<file path="src/rtl/core_alu_exec.sv">
// Execute-stage ALU with valid/ready handshake; shifts run bit-serially.
// Optional macro ALU_FAST_SHIFT_EN selects a single-cycle barrel shifter instead.
module core_alu_exec #(
  parameter int unsigned XLEN    = 32,
  parameter int unsigned SHAMT_W = 5
) (
  input  logic               CLK,
  input  logic               RST,
  input  logic               IN_VALID,
  output logic               IN_READY,
  input  logic [3:0]         OPCODE_ALU,
  input  logic [XLEN-1:0]    SRC1,
  input  logic [XLEN-1:0]    SRC2,
  input  logic [4:0]         RD_IN,
  output logic               OUT_VALID,
  input  logic               OUT_READY,
  output logic [XLEN-1:0]    ALU_RESULT,
  output logic [4:0]         RD_OUT,
  output logic               ALU_ILLEGAL
);

  localparam logic [3:0] ALU_CODE_ADD     = 4'h0;
  localparam logic [3:0] ALU_CODE_SUB     = 4'h1;
  localparam logic [3:0] ALU_CODE_SLL     = 4'h2;
  localparam logic [3:0] ALU_CODE_SLT     = 4'h3;
  localparam logic [3:0] ALU_CODE_SLTU    = 4'h4;
  localparam logic [3:0] ALU_CODE_XOR     = 4'h5;
  localparam logic [3:0] ALU_CODE_SRL     = 4'h6;
  localparam logic [3:0] ALU_CODE_SRA     = 4'h7;
  localparam logic [3:0] ALU_CODE_OR      = 4'h8;
  localparam logic [3:0] ALU_CODE_AND     = 4'h9;
  localparam logic [3:0] ALU_CODE_INVALID = 4'hF;

  typedef enum logic [1:0] {
    SK_SLL = 2'd0,
    SK_SRL = 2'd1,
    SK_SRA = 2'd2
  } shkind_e;

  typedef enum logic [1:0] {
    IDLE  = 2'd0,
    SHIFT = 2'd1,
    HOLD  = 2'd2
  } state_e;

  state_e            state_q;
  logic              valid_q;
  logic [XLEN-1:0]   result_q;
  logic [4:0]        rd_q;
  logic              illegal_q;

  logic [XLEN-1:0]   alu_res;
  logic              alu_ill;
  logic              is_shift;
  shkind_e           kind;
  logic [SHAMT_W-1:0] shamt;
  logic              accept;

  function automatic logic [XLEN-1:0] shift1(input logic [XLEN-1:0] v, input shkind_e k);
    case (k)
      SK_SLL:  shift1 = {v[XLEN-2:0], 1'b0};
      SK_SRL:  shift1 = {1'b0, v[XLEN-1:1]};
      default: shift1 = {v[XLEN-1], v[XLEN-1:1]};
    endcase
  endfunction

  assign shamt    = SRC2[SHAMT_W-1:0];
  assign IN_READY = (state_q == IDLE) && (!valid_q || OUT_READY);
  assign accept   = IN_VALID && IN_READY;

  assign OUT_VALID   = valid_q;
  assign ALU_RESULT  = result_q;
  assign RD_OUT      = rd_q;
  assign ALU_ILLEGAL = illegal_q;

  always_comb begin
    alu_res  = '0;
    alu_ill  = 1'b0;
    is_shift = 1'b0;
    kind     = SK_SLL;
    case (OPCODE_ALU)
      ALU_CODE_ADD:  alu_res = SRC1 + SRC2;
      ALU_CODE_SUB:  alu_res = SRC1 - SRC2;
      ALU_CODE_SLT:  alu_res = {{(XLEN-1){1'b0}}, ($signed(SRC1) < $signed(SRC2))};
      ALU_CODE_SLTU: alu_res = {{(XLEN-1){1'b0}}, (SRC1 < SRC2)};
      ALU_CODE_XOR:  alu_res = SRC1 ^ SRC2;
      ALU_CODE_OR:   alu_res = SRC1 | SRC2;
      ALU_CODE_AND:  alu_res = SRC1 & SRC2;
      ALU_CODE_SLL, ALU_CODE_SRL, ALU_CODE_SRA: begin
        is_shift = 1'b1;
        if (OPCODE_ALU == ALU_CODE_SRL)      kind = SK_SRL;
        else if (OPCODE_ALU == ALU_CODE_SRA) kind = SK_SRA;
`ifdef ALU_FAST_SHIFT_EN
        case (kind)
          SK_SLL:  alu_res = SRC1 << shamt;
          SK_SRL:  alu_res = SRC1 >> shamt;
          default: alu_res = $unsigned($signed(SRC1) >>> shamt);
        endcase
`else
        // Only shamt 0 and 1 resolve here; longer shifts go through SHIFT.
        alu_res = (shamt == '0) ? SRC1 : shift1(SRC1, kind);
`endif
      end
      ALU_CODE_INVALID: alu_ill = 1'b1;
      default:          alu_ill = 1'b1;
    endcase
  end

`ifndef ALU_FAST_SHIFT_EN
  logic [XLEN-1:0]    work_q;
  logic [SHAMT_W-1:0] cnt_q;
  shkind_e            shk_q;
`endif

  always_ff @(posedge CLK) begin
    if (RST) begin
      state_q   <= IDLE;
      valid_q   <= 1'b0;
      result_q  <= '0;
      rd_q      <= '0;
      illegal_q <= 1'b0;
`ifndef ALU_FAST_SHIFT_EN
      work_q    <= '0;
      cnt_q     <= '0;
      shk_q     <= SK_SLL;
`endif
    end else begin
      if (valid_q && OUT_READY) valid_q <= 1'b0;
      case (state_q)
        IDLE: begin
          if (accept) begin
            rd_q <= RD_IN;
`ifndef ALU_FAST_SHIFT_EN
            // First shift happens at acceptance so a shift by n is valid n cycles later.
            if (is_shift && (shamt > SHAMT_W'(1))) begin
              work_q    <= shift1(SRC1, kind);
              cnt_q     <= shamt - SHAMT_W'(1);
              shk_q     <= kind;
              illegal_q <= 1'b0;
              state_q   <= SHIFT;
            end else
`endif
            begin
              result_q  <= alu_res;
              illegal_q <= alu_ill;
              valid_q   <= 1'b1;
            end
          end
        end
`ifndef ALU_FAST_SHIFT_EN
        SHIFT: begin
          work_q <= shift1(work_q, shk_q);
          cnt_q  <= cnt_q - SHAMT_W'(1);
          if (cnt_q == SHAMT_W'(1)) begin
            result_q <= shift1(work_q, shk_q);
            valid_q  <= 1'b1;
            state_q  <= HOLD;
          end
        end
`endif
        HOLD: begin
          if (valid_q && OUT_READY) state_q <= IDLE;
        end
        default: state_q <= IDLE;
      endcase
    end
  end

endmodule
</file>
<file path="config.mk">
export PLATFORM = ihp-sg13g2
export DESIGN_NAME = core_alu_exec
export DESIGN_NICKNAME = d
export VERILOG_FILES = /design/src/rtl/core_alu_exec.sv
export SDC_FILE = /design/constraint.sdc
export NUM_CORES = 1
export LEC_CHECK = 0
export BUFFER_PORTS_ARGS = -buffer_cell sg13g2_buf_2
export CAP_MARGIN = 20
export CORE_AREA = 35 35 274 277
export CTS_CLUSTER_SIZE = 4
export DETAILED_ROUTE_END_ITERATION = 12
export DIE_AREA = 0 0 309 312
export PLACE_DENSITY = 0.52
export REMOVE_ABC_BUFFERS = 1
export SLEW_MARGIN = 10
export SYNTH_ARGS = -nofsm -noshare
export SYNTH_HDL_FRONTEND = slang
export SYNTH_SLANG_ARGS = --single-unit
</file>
<file path="constraint.sdc">
create_clock -name CLK -period 6.21 [get_ports CLK]
set_clock_uncertainty 0.2 [all_clocks]
set_input_delay 0.3105 -clock CLK [delete_from_list [all_inputs] [get_ports CLK]]
set_output_delay 0.3105 -clock CLK [all_outputs]
set_load 0.01 [all_outputs]
</file>
<file path="ihp-sg13g2_excerpts/config.mk">
# From ihp-sg13g2/config.mk (excerpt)
# The design's config.mk overrides what is set with ?=.
export DONT_USE_CELLS += \
sg13g2_lgcp_1 \
sg13g2_sighold \
sg13g2_slgcp_1 \
sg13g2_dfrbp_2
export CORE_MARGIN ?= 17.5
export PLACE_DENSITY ?= 0.65
export MIN_ROUTING_LAYER    ?= Metal2
export MAX_ROUTING_LAYER    ?= Metal5
</file>
<file path="ihp-sg13g2_excerpts/tech.lef">
# From ihp-sg13g2/lef/sg13g2_tech.lef (excerpt)
LAYER Metal2
  TYPE ROUTING ;
  DIRECTION VERTICAL ;
  PITCH 0.48 ;
  WIDTH 0.20 ;
END Metal2
LAYER Metal3
  TYPE ROUTING ;
  DIRECTION HORIZONTAL ;
  PITCH 0.42 ;
  WIDTH 0.20 ;
END Metal3
LAYER Metal4
  TYPE ROUTING ;
  DIRECTION VERTICAL ;
  PITCH 0.48 ;
  WIDTH 0.20 ;
END Metal4
LAYER Metal5
  TYPE ROUTING ;
  DIRECTION HORIZONTAL ;
  PITCH 0.42 ;
  WIDTH 0.20 ;
END Metal5
# From ihp-sg13g2/lef/sg13g2_stdcell.lef (excerpt)
SITE CoreSite
  CLASS CORE ;
  SIZE 0.48 BY 3.78 ;
END CoreSite
</file>
<file path="ihp-sg13g2_excerpts/setRC.tcl">
# From ihp-sg13g2/setRC.tcl (excerpt)
# kohm/um and pF/um, for estimates until the routed wires are extracted.
set_layer_rc -layer Metal2 -resistance 2.53519E-03 -capacitance 1.69121E-04
set_layer_rc -layer Metal3 -resistance 1.54329E-03 -capacitance 1.82832E-04
set_layer_rc -layer Metal4 -resistance 6.31424E-04 -capacitance 1.66454E-04
set_layer_rc -layer Metal5 -resistance 6.84051E-04 -capacitance 8.57431E-05
set_wire_rc -signal -resistance 2.07259E-03 -capacitance 1.73072E-04
set_wire_rc -clock -resistance 2.48603E-03 -capacitance 1.44812E-04
</file>
<file path="ihp-sg13g2_excerpts/cells.lib">
/* Excerpt of the cell library that the flow read, with its values unchanged. Cells: for some kinds
   of gate, the type with the most total area after synthesis (run 1). Some cells of the worst setup
   path after synthesis (run 1) are included. Some of that path's arcs have their delay table, in
   full. The other tables are samples, cut to their first index points. Everything else is left out.
   */
/* ihp-sg13g2/lib/sg13g2_stdcell_typ_1p20V_25C.lib */
library (sg13g2_stdcell_typ_1p20V_25C) {
  delay_model : table_lookup;
  capacitive_load_unit (1,pf);
  leakage_power_unit : "1pW";
  time_unit : "1ns";
  voltage_unit : "1V";
  nom_temperature : 25;
  nom_voltage : 1.2;
  operating_conditions (sg13g2_stdcell_typ_1p20V_25C) {
    process : 1;
    temperature : 25;
    voltage : 1.2;
  }
  power_lut_template (POWER_7x7ds1) {
    variable_1 : input_transition_time;
    variable_2 : total_output_net_capacitance;
  }
  lu_table_template (TIMING_DELAY_7x7ds1) {
    variable_1 : input_net_transition;
    variable_2 : total_output_net_capacitance;
  }
  power_lut_template (passive_POWER_7x1ds1) {
    variable_1 : input_transition_time;
  }
  cell (sg13g2_a21oi_1) {
    area : 9.072;
    cell_leakage_power : 114.477;
    pin (Y) {
      direction : "output";
      function : "!((A1*A2)+B1)";
      max_capacitance : 0.3;
      internal_power () {
        related_pin : "B1";
        rise_power (POWER_7x7ds1) {
          index_1 ("0.0186, 0.0966");
          index_2 ("0.001, 0.0234, 0.039");
          values ( \
            "0.00220478, 0.00264468, 0.0026041", \
            "0.00214634, 0.00240001, 0.00244723" \
          );
        }
      }
    }
    pin (A1) {
      direction : "input";
      capacitance : 0.00301392;
    }
    pin (A2) {
      direction : "input";
      capacitance : 0.00304949;
    }
    pin (B1) {
      direction : "input";
      capacitance : 0.00287829;
    }
  }
  cell (sg13g2_dfrbpq_1) {
    area : 48.9888;
    cell_leakage_power : 510.516;
    pin (Q) {
      direction : "output";
      function : "IQ";
      max_capacitance : 0.3;
    }
    pin (CLK) {
      direction : "input";
      capacitance : 0.00276968;
      internal_power () {
        rise_power (passive_POWER_7x1ds1) {
          index_1 ("0.0186, 0.0966, 0.174");
          values ( \
            "0.0110468, 0.0106605, 0.0106869" \
          );
        }
      }
    }
    pin (D) {
      direction : "input";
      capacitance : 0.00141962;
    }
    pin (RESET_B) {
      direction : "input";
      capacitance : 0.00508666;
    }
    ff (IQ,IQN) {
      clear : "RESET_B'";
      clocked_on : "CLK";
      next_state : "D";
    }
  }
  cell (sg13g2_nand2_1) {
    area : 7.2576;
    cell_leakage_power : 81.2456;
    pin (Y) {
      direction : "output";
      function : "!(A*B)";
      max_capacitance : 0.3;
    }
    pin (A) {
      direction : "input";
      capacitance : 0.00288593;
    }
    pin (B) {
      direction : "input";
      capacitance : 0.00297812;
    }
  }
  cell (sg13g2_nand3b_1) {
    area : 12.7008;
    pin (Y) {
      direction : "output";
      function : "!(!A_N*B*C)";
      max_capacitance : 0.3;
      timing () {
        related_pin : "C";
        timing_sense : negative_unate;
        timing_type : combinational;
        cell_fall (TIMING_DELAY_7x7ds1) {
          index_1 ("0.0186, 0.0966, 0.174, 0.3294, 0.6408, 1.263, 2.5074");
          index_2 ("0.001, 0.0234, 0.039, 0.0648, 0.108, 0.18, 0.3");
          values ( \
            "0.0602347, 0.196311, 0.289526, 0.443685, 0.701302, 1.13078, 1.84671", \
            "0.0852217, 0.226951, 0.320666, 0.475036, 0.733121, 1.16292, 1.87931", \
            "0.10193, 0.253028, 0.347963, 0.502714, 0.761096, 1.19073, 1.90678", \
            "0.125252, 0.297875, 0.3982, 0.556315, 0.81563, 1.24579, 1.96327", \
            "0.156048, 0.372453, 0.48493, 0.655241, 0.923731, 1.35708, 2.07363", \
            "0.194118, 0.488339, 0.623842, 0.820704, 1.115, 1.57035, 2.29791", \
            "0.252543, 0.653643, 0.835225, 1.07949, 1.42691, 1.93549, 2.71271" \
          );
        }
      }
    }
    pin (A_N) {
      direction : "input";
      capacitance : 0.00222256;
    }
    pin (B) {
      direction : "input";
      capacitance : 0.00297309;
    }
    pin (C) {
      direction : "input";
      capacitance : 0.00298984;
    }
  }
  cell (sg13g2_or4_1) {
    area : 14.5152;
    pin (X) {
      direction : "output";
      function : "(A+B+C+D)";
      max_capacitance : 0.3;
      timing () {
        related_pin : "B";
        timing_sense : positive_unate;
        timing_type : combinational;
        cell_fall (TIMING_DELAY_7x7ds1) {
          index_1 ("0.0186, 0.0966, 0.174, 0.3294, 0.6408, 1.263, 2.5074");
          index_2 ("0.001, 0.0234, 0.039, 0.0648, 0.108, 0.18, 0.3");
          values ( \
            "0.181325, 0.268258, 0.309495, 0.371542, 0.469797, 0.630878, 0.897487", \
            "0.207851, 0.294941, 0.336359, 0.39829, 0.496781, 0.65741, 0.924235", \
            "0.227657, 0.315357, 0.35701, 0.419156, 0.517663, 0.678368, 0.945088", \
            "0.258387, 0.349032, 0.391333, 0.45422, 0.553224, 0.714335, 0.981001", \
            "0.302247, 0.398725, 0.442148, 0.507058, 0.606433, 0.768389, 1.03559", \
            "0.357029, 0.466293, 0.512459, 0.57855, 0.680087, 0.842298, 1.10993", \
            "0.432133, 0.563084, 0.615348, 0.686853, 0.790873, 0.955316, 1.22272" \
          );
        }
      }
    }
    pin (A) {
      direction : "input";
      capacitance : 0.00258785;
    }
    pin (B) {
      direction : "input";
      capacitance : 0.00249715;
    }
    pin (C) {
      direction : "input";
      capacitance : 0.00246439;
    }
    pin (D) {
      direction : "input";
      capacitance : 0.00238229;
    }
  }
}
</file>
# Cells and area after synthesis (run 1), for the excerpt's cell types
# synth_cells_by_type
cell_type	count	total_area_um2
dfrbpq_1	80	3919.1
a21oi_1	230	2086.6
nand2_1	184	1335.4
nand3b_1	12	152.4
or4_1	4	58.1
other types (29)	1028	9956.2
total	1538	17507.8

# Cell delays on the worst setup path before layout (run 1)
# OpenSTA, ideal clock, no wires.
# synth_path_start
kind	input-to-reg
input_arrival_ns	0.3105
# synth_arcs
cell_type	arc	edge_in_out	input_slew_ns	fanout	load_pF	arc_delay_ns
buf_2	A to X	fall to fall	0.0000	9	0.0286	0.0893
xnor2_1	A to Y	fall to fall	0.0553	3	0.0142	0.1450
nor3_1	B to Y	fall to rise	0.1038	1	0.0031	0.1171
nand3b_1	C to Y	rise to fall	0.0866	1	0.0025	0.0912
or4_1	B to X	fall to fall	0.0628	3	0.0091	0.2278
nand2_1	A to Y	fall to rise	0.0616	3	0.0117	0.0705
a21o_1	A1 to X	rise to rise	0.0707	1	0.0039	0.1138
buf_4	A to X	rise to rise	0.0327	7	0.0239	0.0971
a221oi_1	A1 to Y	rise to fall	0.0414	3	0.0086	0.0965
nor4_1	A to Y	fall to rise	0.0983	1	0.0057	0.1976
nor3_2	A to Y	rise to fall	0.1595	4	0.0139	0.0956
a21o_1	B1 to X	fall to fall	0.0632	1	0.0028	0.1140
nand3_1	A to Y	fall to rise	0.0277	3	0.0112	0.0583
mux2_1	S to X	rise to fall	0.0696	1	0.0030	0.1662
a221oi_1	A2 to Y	fall to rise	0.0357	1	0.0035	0.1472
o21ai_1	A1 to Y	rise to fall	0.1141	1	0.0014	0.0790
# synth_capture
t_arrival_ns	2.2168
required_time_ns	5.8852
slack_ns	3.6683

==> results of run 1 <==
-- logic make-up (layout without fill, tap and decap cells) --
| group | after synthesis | in the layout | share of synthesized area, % |
|---|---|---|---|
| AOI/OAI and AO/OA | 472 | 472 | 26.6 |
| xor gates and xnor gates | 74 | 74 | 6.14 |
| buffers and inverters | 216 | 334 | 9.33 |
| DFF | 80 | 80 | 22.4 |
| muxes | 37 | 37 | 3.83 |
| other | 1 | 80 | 0.0415 |
| and+or+nand+nor | 658 | 658 | 31.7 |
-- registers in the layout (all words and copies together) (netlist names) --
name / flops
ALU_ILLEGAL: 1
ALU_RESULT: 32
OUT_VALID: 1
RD_OUT: 5
cnt_q: 5
shk_q: 2
state_q: 2
work_q: 32
-- synthesized netlist by cell type, types with 32 or more instances --
cell type	count	area (um2)
a22oi_1	32	347
nand2_1	184	1340
nand2b_1	49	445
nor3_1	49	445
o21ai_1	144	1310
a21oi_1	230	2090
dfrbpq_1	80	3920
a221oi_1	41	595
buf_1	137	994
mux2_1	37	671
inv_1	49	267
nand3_1	61	553
xnor2_1	51	740
nor2_1	183	1330
-- final timing paths --
path / startpoint / endpoint
worst max-delay path: OPCODE_ALU[1] / ALU_RESULT[14]$_SDFFE_PP0P_
worst min-delay path: RD_IN[0] / RD_OUT[0]$_SDFFE_PP0P_
worst max register to register: state_q[1]$_SDFFE_PP0P_ / ALU_RESULT[11]$_SDFFE_PP0P_
worst min register to register: ALU_RESULT[16]$_SDFFE_PP0P_ / ALU_RESULT[16]$_SDFFE_PP0P_
-- cell type report --
cell class | instances | area (um2) | share of cell area [%]
Timing Repair Buffer | 268 | 2170 | 11.1
Inverter | 49 | 267 | 1.36
Clock buffer | 17 | 749 | 3.82
Tie cell | 80 | 581 | 2.96
Sequential cell | 80 | 3920 | 20.0
Multi-Input combinational cell | 1241 | 11900 | 60.8
-- power groups by stage --
| stage | Combinational [W] | Sequential [W] | Clock (W) |
|---|---|---|---|
| 2_1_floorplan | 0.000273 | 0.000769 | 0 |
| 3_5_place_dp | 0.000454 | 0.000769 | 0 |
| 3_3_place_gp | 0.000453 | 0.000769 | 0 |
| 4_1_cts | 0.000457 | 0.000763 | 0.000583 |
| 6_report | 0.000457 | 0.000762 | 0.000571 |
| 5_1_grt | 0.000508 | 0.000765 | 0.000604 |
-- timing repair --
| item | in CTS | in global routing |
|---|---|---|
| resized for setup | 0 | 0 |
| hold buffers | 2 | 0 |
| endpoints found under the hold margin | 7 | 0 |
-- per-stage QoR --
step	hold WS (ns)	setup WS (ns)	cells	utilization (%)	instance area, um2
final	0.0642	3.06	1735	34.6	19600
after global routing	0.0350	2.80	1735	34.6	19600
after CTS	0.0326	3.05	1735	34.6	19600
after detailed placement	0.0896	2.72	1716	33.2	18900
after global placement	0.0847	2.71	1716	33.2	18900
after floorplan	0.0761	2.87	1450	-	16700
-- worst register-to-register path, delay by kind of cell (launching register included) --
family | cells | stage delay (ns)
buf+inv | 5 | 0.86
simple gates | 5 | 0.77
compound gates | 2 | 0.42
flops | 1 | 0.23
-- layer usage --
| layer | routed length [um] | up-vias | track usage [%] |
|---|---|---|---|
| Metal2 | 27100 | 5175 | 16.8 |
| Metal4 | 1600 | 0 | 0.0695 |
| Metal1 | - | 5653 | - |
| Metal3 | 24600 | 287 | 11.9 |
| Metal5 | 0 | - | 0 |
==> flow_summary.ini, run 1 <==
[clock_network]
clk_pin_slew_ns = 0.03
cts_setup_buffers = 0
clk_latency_ns = 0.30
htreeDepth = 4
cts_made_buffers = 17
clock_sinks = 80
cts.path.max_buffers = 2
cts_tree = built
root_buffer = buf_8

[worst_setup_path]
cp_num_buf_inv = 6
arrival_ns = 3.12
slowest_delay_ns = 0.44
path_depth = 14
crit_chain = buf_2, nor2b_1, nand2_1, nor2_1, nor2_1, o21ai_1, buf_1, buf_1, buf_1, buf_1, buf_1, nand2_1, o21ai_1, nor2b_1
critical_path_class = in2reg
regToRegSetupSlack_ns = 3.61
cp-start-kind = primary input
cpMostUsedCell = buf_1
cpMaxStageDelayCell = o21ai_1
critPathMaxFanout = 8
critPathTopFamily = simple AND/OR/NAND/NOR gates
required_ns = 6.19
endpoint_kind = flop
reg2reg_depth = 12

[status]
violations = fanout limit
status = finished with violations

[synth]
syn_area_mm2 = 0.0175
syn_inst = 1538
yosys_warnings = 1
seq_area_frac_synth_pct = 22.4
synth_cell_types = 34
synth_seq_cells = 80
syn_area_per_cell_um2 = 11.4
ys.flop_type = dfrbpq_1

[timing]
drv_fanout = 1
worstMarginPinSlew_ns = 0.870
slew_violations = 0
hold_viol = 0
tns_ns = 0
rsz0062_at_grt = false
min_period_over_period_pct = 50.7
relSlewSlack_pct = 65.3
finalSetupViolCount = 0
fmax_mhz = 318
period_minus_slack_ns = 3.15

[place]
place_hpwl_um = 44000
numPortBuffers = 116
gp_congestion = 0.514

[final_layout]
layout.nets = 1814
final_cell_mix = a21oi_1 (230), nand2_1 (184), nor2_1 (183)
diodes = 0
final_common_cell = a21oi_1
area_delta_synth_final_pct = 12.2
nFillCells = 3979
drive_above_1_share_pct = 8.01

[global_route]
grt_pass1_wl_um = 79100
track_usage_pct = 7.09
antenna_found_initial = 0
grt_overflow = 0
grt_max_degree = 17
first_global_vias = 10969

[flow_run]
cap_violations = 0

[detailed_routing]
num_vias = 11115
wl_per_cell_um = 30.8
first_pass_iters = 4
drt_iter0_drc = 537
routed_wl_um = 53400
viasPerCell = 6.41
ant_nets = 0
drc_errors = 0

[die]
coreArea_mm2 = 0.0568
tap-cell-count = 0
initial_utilization_pct = 30.8
die_w_um = 309
die_h_um = 312
die-area_mm2 = 0.0964
io_pins = 117
row_count = 63

[pwr]
power.switching_w = 0.000482
p_sw_share_pct = 26.9
irDropWorstVdd_v = 0.00113
power_density_mw_per_mm2 = 91.2
power.leakage_nw = 2360
internal_power_w = 0.00131
power_frac_comb_pct = 25.5
seq_power_share_pct = 42.6
p_clk_share_pct = 31.9
power.total_w = 0.00179

[hold_path]
holdPathStages = 3
worstHoldPathType = in2reg
(Power assumes the default switching activity.)
==> inputs of run 2 (changes only) <==
- ABC_AREA: unset -> 1
- CORE_AREA: 35 35 274 277 -> 35 35 261 264
- DIE_AREA: 0 0 309 312 -> 0 0 296 299
- PLACE_DENSITY: 0.52 -> 0.54
- clock period: 6.21 -> 2.5 ns (I/O delays scaled with it)
==> run 2 against run 1 <==
  * The flow finishes with violations (fanout limit, setup timing)
  * Register-to-register slack lost 3.2 ns
  * Routed wire length shrank 6.9%
  * Sequential share of layout area shrank 0.56 points
  * Utilization grew 5.6 points
  * First-iteration DRC count grew 5.0%
  * Final cell count grew 12%
  * Count of clock-buffer cells in the layout is the same
  * Sequential power grew to 2.5 times the previous value
  * Synthesized area shrank 11%
  * Critical path depth grew 28
==> flow_summary.ini, run 2 <==
[final_layout]
fin_area_mm2 = 0.0202
diodes = 0
final_common_cell = buf_1
instances_no_fill = 1945
final_cell_mix = buf_1 (343), o21ai_1 (212), a21oi_1 (177)
area_delta_synth_final_pct = 29.5
layout.nets = 2024
drive_above_1_share_pct = 14.9
nFillCells = 3454

[worst_setup_path]
slowest_delay_ns = 0.14
critical_path_class = in2reg
critPathMaxFanout = 3
arrival_ns = 3.08
cpMostUsedCell = nand2_2
critPathLaunch = SRC1[1]
cp-start-kind = primary input
r2r_start = state_q[1]$_SDFFE_PP0P_
cpMaxStageDelayCell = nand3_1
endpoint_kind = flop
required_ns = 2.49

[synth]
synth_cell_types = 33
syn_area_per_cell_um2 = 10.8
yosysMostFrequentCell = o21ai_1
synthTopCellsByArea = dfrbpq_1 (25%), o21ai_1 (12%), a21oi_1 (11%)
seq_area_frac_synth_pct = 25.1
syn_inst = 1438
yosys_warnings = 1
synth_seq_cells = 80
yosysTopAreaCell = dfrbpq_1
yosys-top-cells-count = o21ai_1 (212), a21oi_1 (193), nand2_1 (191), nor2_1 (179), inv_1 (175)
synth_top_area_share_pct = 25.1
ys.flop_type = dfrbpq_1
syn_area_mm2 = 0.0156

[place]
dpl_cell_area_mm2 = 0.0185
place_hpwl_um = 40200
numPortBuffers = 116
gp_congestion = 0.507
dpl_worst_slack_ns = -0.830
dp.cells = 1857

[global_route]
antenna_found_initial = 0
grt_overflow = 0
grt_max_degree = 17
track_usage_pct = 7.36
first_global_vias = 11426
grt_pass1_wl_um = 76100

[detailed_routing]
viasPerCell = 5.73
metal2_length_um = 25500
routed_wl_um = 49700
drt_iter0_drc = 564
drc_errors = 0
wl_per_cell_um = 25.5
ant_nets = 0
wl_metal4_um = 2760
wl_metal3_um = 21500
num_vias = 11143
routed.top_layer = Metal5
first_pass_iters = 4

[timing]
whs_ns = 0.0259
finalSetupViolCount = 12
period_minus_slack_ns = 3.09
rsz0062_at_grt = true
hold_viol = 0
worst_slack_ns = -0.592
worstMarginPinSlew_ns = 0.410
slew_violations = 0
min_period_over_period_pct = 124
fmax_mhz = 323
drv_fanout = 1
relSlewSlack_pct = 83.6

[status]
violations = fanout limit, setup timing
status = finished with violations

[clock_network]
clk_pin_slew_ns = 0.03
root_buffer = buf_8
cts.path.max_buffers = 2
cts_tree = built
clock_sinks = 80
clk_latency_ns = 0.31
cts_made_buffers = 17
htreeDepth = 4

[pwr]
power_density_mw_per_mm2 = 220
power.leakage_nw = 1940
irDropWorstVdd_v = 0.00644
power.total_w = 0.00444

[flow_run]
cap_violations = 0

[die]
initial_utilization_pct = 31.0
io_pins = 117
coreArea_mm2 = 0.0503
die-area_mm2 = 0.0885
tap-cell-count = 0
die_w_um = 296
die_h_um = 299
row_count = 59

[hold_path]
worstHoldPathType = in2reg
worstHoldStart = SRC1[22]
[run 2: changes by cell type after synthesis, moves of 38 or more]
cell and delta:
inv_1 +126, buf_1 -75, o21ai_1 +68, nand2_2 +57, xnor2_1 -38
[run 2: where the power goes]
part | internal (W) | total, W | switching, W
Combinational | 0.000422 | 0.00109 | 0.000664
Sequential | 0.00189 | 0.00193 | 0.0000437
Clock | 0.000957 | 0.00142 | 0.000461
[run 2: cell families after synthesis]
kind of cell	after synthesis	share of synthesized area [%]
buffers and inverters	272	13.1
other	1	0.0465
flip-flops	80	25.1
XOR/XNOR	15	1.40
AO/OA/AOI/OAI	445	26.9
AND/OR/NAND/NOR	625	33.4
[run 2: cell type report]
cell class	count	area, um2	share of cell area (%)
multi-input cells	1085	9840	48.7
repair buffers	496	4070	20.2
flip-flops and latches	80	3920	19.4
inverters	187	1040	5.16
clock buffers	17	749	3.71
tie cells	80	581	2.87
[run 2: layer usage]
layer   global-route usage, %  vias up
Metal3                   11.6      342
Metal5                      0        -
Metal1                      -     5761
Metal2                   17.9     5038
Metal4                  0.711        2
[run 2: metrics by stage]
| stage | setup TNS, ns | util (%) |
|---|---|---|
| floorplan | -68.02 | - |
| global placement | -6.88 | 36.9 |
| detailed placement | -7.57 | 36.9 |
| CTS | -3.64 | 40.6 |
| global route | -7.11 | 40.2 |
| finish | -4.28 | 40.2 |
[run 2: final timing paths]
check / to / slack (ns) / cells after the start
min: work_q[23]$_SDFFE_PP0P_ / 0.03 / 5
max: ALU_RESULT[31]$_SDFFE_PP0P_ / -0.59 / 42
max reg2reg: work_q[8]$_SDFFE_PP0P_ / 0.45 / 12
min reg2reg: RD_OUT[2]$_SDFFE_PP0P_ / 0.09 / 2
[run 2: worst max-delay path, delay by kind of cell]
family          cells  cell delay, ns
xor+xnor            1            0.13
compound gates      1            0.06
buf+inv             4            0.31
simple gates       36            2.45
[run 2: timing repair]
action	4_1_cts	5_1_grt
setup buffers	116	20
hold buffers	11	0
hold endpoints to repair	17	0
endpoints found under the setup margin	12	18
gates cloned	0	0
gates resized for setup	29	33
pin swaps	17	24
==> inputs of run 3 (changes only) <==
- ABC_AREA: 1 -> unset
- CORE_AREA: 35 35 261 264 -> 35 35 274 277
- DIE_AREA: 0 0 296 299 -> 0 0 309 312
==> run 3 against run 2 <==
  * The run ends with fanout limit unresolved
  * Non-clock buffer count is 62 lower
  * Sequential power shrank 2%
  * Via count increased by 4.6%
  * Highest routed layer unchanged
  * Largest power group unchanged
  * Utilization fell by 3.0 points
  * Count of clock-buffer cells in the layout unchanged
  * Largest cell class unchanged
  * Critical path depth shrank 25
  * Routed wire length increased by 8.3%
  * Combinational power up 13%
  * First-iteration DRC count up 29%
  * Clock power is essentially flat
  * Final cell count decreased by 2.3%
==> flow_summary.ini, run 3 (synthesized netlist as in run 1, its figures left out) <==
[status]
status = finished with violations
violations = fanout limit

[clock_network]
cts_made_buffers = 17
cts.path.max_buffers = 2
cts_tree = built
htreeDepth = 4
clk_latency_ns = 0.31
clock_sinks = 80
clk_pin_slew_ns = 0.03
root_buffer = buf_8

[worst_setup_path]
regToRegSetupSlack_ns = 0.50
r2r-end = ALU_RESULT[9]$_SDFFE_PP0P_
critical_path_class = in2reg
arrival_ns = 2.32
critPathMaxFanout = 6
critPathLaunch = SRC2[7]
endpoint_kind = flop
cp-start-kind = primary input
setup.worst_path.end = ALU_RESULT[31]$_SDFFE_PP0P_
reg2reg_depth = 10
required_ns = 2.49
r2r_start = state_q[0]$_SDFFE_PP0P_

[global_route]
grt_pass1_wl_um = 80000
first_global_vias = 11542
grt_max_degree = 17
grt_overflow = 0
antenna_found_initial = 0
track_usage_pct = 7.11

[die]
die_w_um = 309
row_count = 63
tap-cell-count = 0
die-area_mm2 = 0.0964
initial_utilization_pct = 30.8
die_h_um = 312
coreArea_mm2 = 0.0568
io_pins = 117

[detailed_routing]
drc_errors = 0
routed_wl_um = 53800
viasPerCell = 6.13
drt_iter0_drc = 727
wl_metal4_um = 1830
num_vias = 11651
wl_per_cell_um = 28.3
first_pass_iters = 5
ant_nets = 0
wl_metal3_um = 24600
metal2_length_um = 27400

[pwr]
irDropWorstVdd_v = 0.00503
seq_power_share_pct = 41.4
power_density_mw_per_mm2 = 216
power.leakage_nw = 2290
power.switching_w = 0.00124
p_sw_share_pct = 27.3
internal_power_w = 0.00332
p_clk_share_pct = 31.6
power_frac_comb_pct = 27.0

[final_layout]
drive_above_1_share_pct = 9.84
nFillCells = 3920
final_cell_mix = buf_1 (260), a21oi_1 (230), nor2_1 (183), nand2_1 (183), buf_2 (149)
area_delta_synth_final_pct = 20.6
diodes = 0
final_common_cell = buf_1
instances_no_fill = 1901
layout.nets = 1980

[timing]
fmax_mhz = 428
worstMarginPinSlew_ns = 0.544
relSlewSlack_pct = 78.3
period_minus_slack_ns = 2.34
hold_viol = 0
finalSetupViolCount = 0
min_period_over_period_pct = 93.5
whs_ns = 0.0393
slew_violations = 0
drv_fanout = 1
rsz0062_at_grt = true
worst_slack_ns = 0.163

[place]
place_hpwl_um = 44700
gp_congestion = 0.525
dp.cells = 1869
dpl_worst_slack_ns = -0.180
numPortBuffers = 116

[flow_run]
cap_violations = 0

[hold_path]
worstHoldPathType = in2reg
[run 3: power by group through the flow]
stage	Clock (W)	Combinational (W)	Sequential [W]
final	0.00144	0.00123	0.00189
after floorplan	0	0.000678	0.00191
after CTS	0.00146	0.00123	0.00189
after global placement	0	0.00120	0.00191
after detailed placement	0	0.00121	0.00191
after global routing	0.00152	0.00137	0.00190
[run 3: worst min path at each step]
stage	cells past startpoint	slack [ns]	startpoint	to
after floorplan	1	-0.02	RST	ALU_RESULT[10]$_SDFFE_PP0P_
after global placement	2	0.08	ALU_RESULT[27]$_SDFFE_PP0P_	ALU_RESULT[27]$_SDFFE_PP0P_
after detailed placement	2	0.09	ALU_RESULT[19]$_SDFFE_PP0P_	ALU_RESULT[19]$_SDFFE_PP0P_
after CTS	7	0.03	SRC1[31]	ALU_RESULT[31]$_SDFFE_PP0P_
after global routing	5	0.03	SRC1[30]	work_q[31]$_SDFFE_PP0P_
final	7	0.04	SRC1[31]	ALU_RESULT[31]$_SDFFE_PP0P_
[run 3: final cells by class]
| class | count | area (um2) | share of cell area, % |
|---|---|---|---|
| Multi-Input combinational cell | 1241 | 12000 | 56.6 |
| Timing Repair Buffer | 434 | 3640 | 17.2 |
| Tie cell | 80 | 581 | 2.75 |
| Clock buffer | 17 | 749 | 3.55 |
| Inverter | 49 | 267 | 1.26 |
| Sequential cell | 80 | 3920 | 18.6 |
[run 3: per-stage QoR]
stage | total power, W | setup TNS [ns] | instance area [um2] | utilization (%)
after floorplan | 0.00259 | -18.34 | 16700 | -
after global placement | 0.00311 | -0.836 | 20100 | 35.5
after CTS | 0.00458 | 0 | 21100 | 37.1
after global routing | 0.00479 | -0.0449 | 21100 | 37.2
final | 0.00457 | 0 | 21100 | 37.2
after detailed placement | 0.00312 | -1.25 | 20100 | 35.5
[run 3: repair_timing]
action	CTS	global route
hold buffers	12	0
endpoints found under the setup margin	0	8
hold endpoints to repair	13	0
resized for setup	0	2
setup buffers	0	3
[run 3: critical path: stages]
cell      delay, ns
buf_2          0.08
nor2b_1        0.13
o21ai_1        0.08
a22oi_1        0.13
a221oi_1       0.07
nor3_1         0.30
nor4_2         0.13
buf_8          0.10
nor4_2         0.12
buf_2          0.13
nor4_1         0.06
or4_1          0.26
o21ai_1        0.15
nand2_1        0.11
xnor2_1        0.11
a221oi_1       0.15
o21ai_1        0.09
[run 3: routing by layer]
| metal | up-vias | part of all wire (%) | global-route usage (%) |
|---|---|---|---|
| Metal1 | 5990 | - | - |
| Metal2 | 5358 | 51 | 16.8 |
| Metal3 | 297 | 46 | 12.0 |
| Metal4 | 6 | 3.4 | 0.0347 |
| Metal5 | - | 0.080 | 0 |
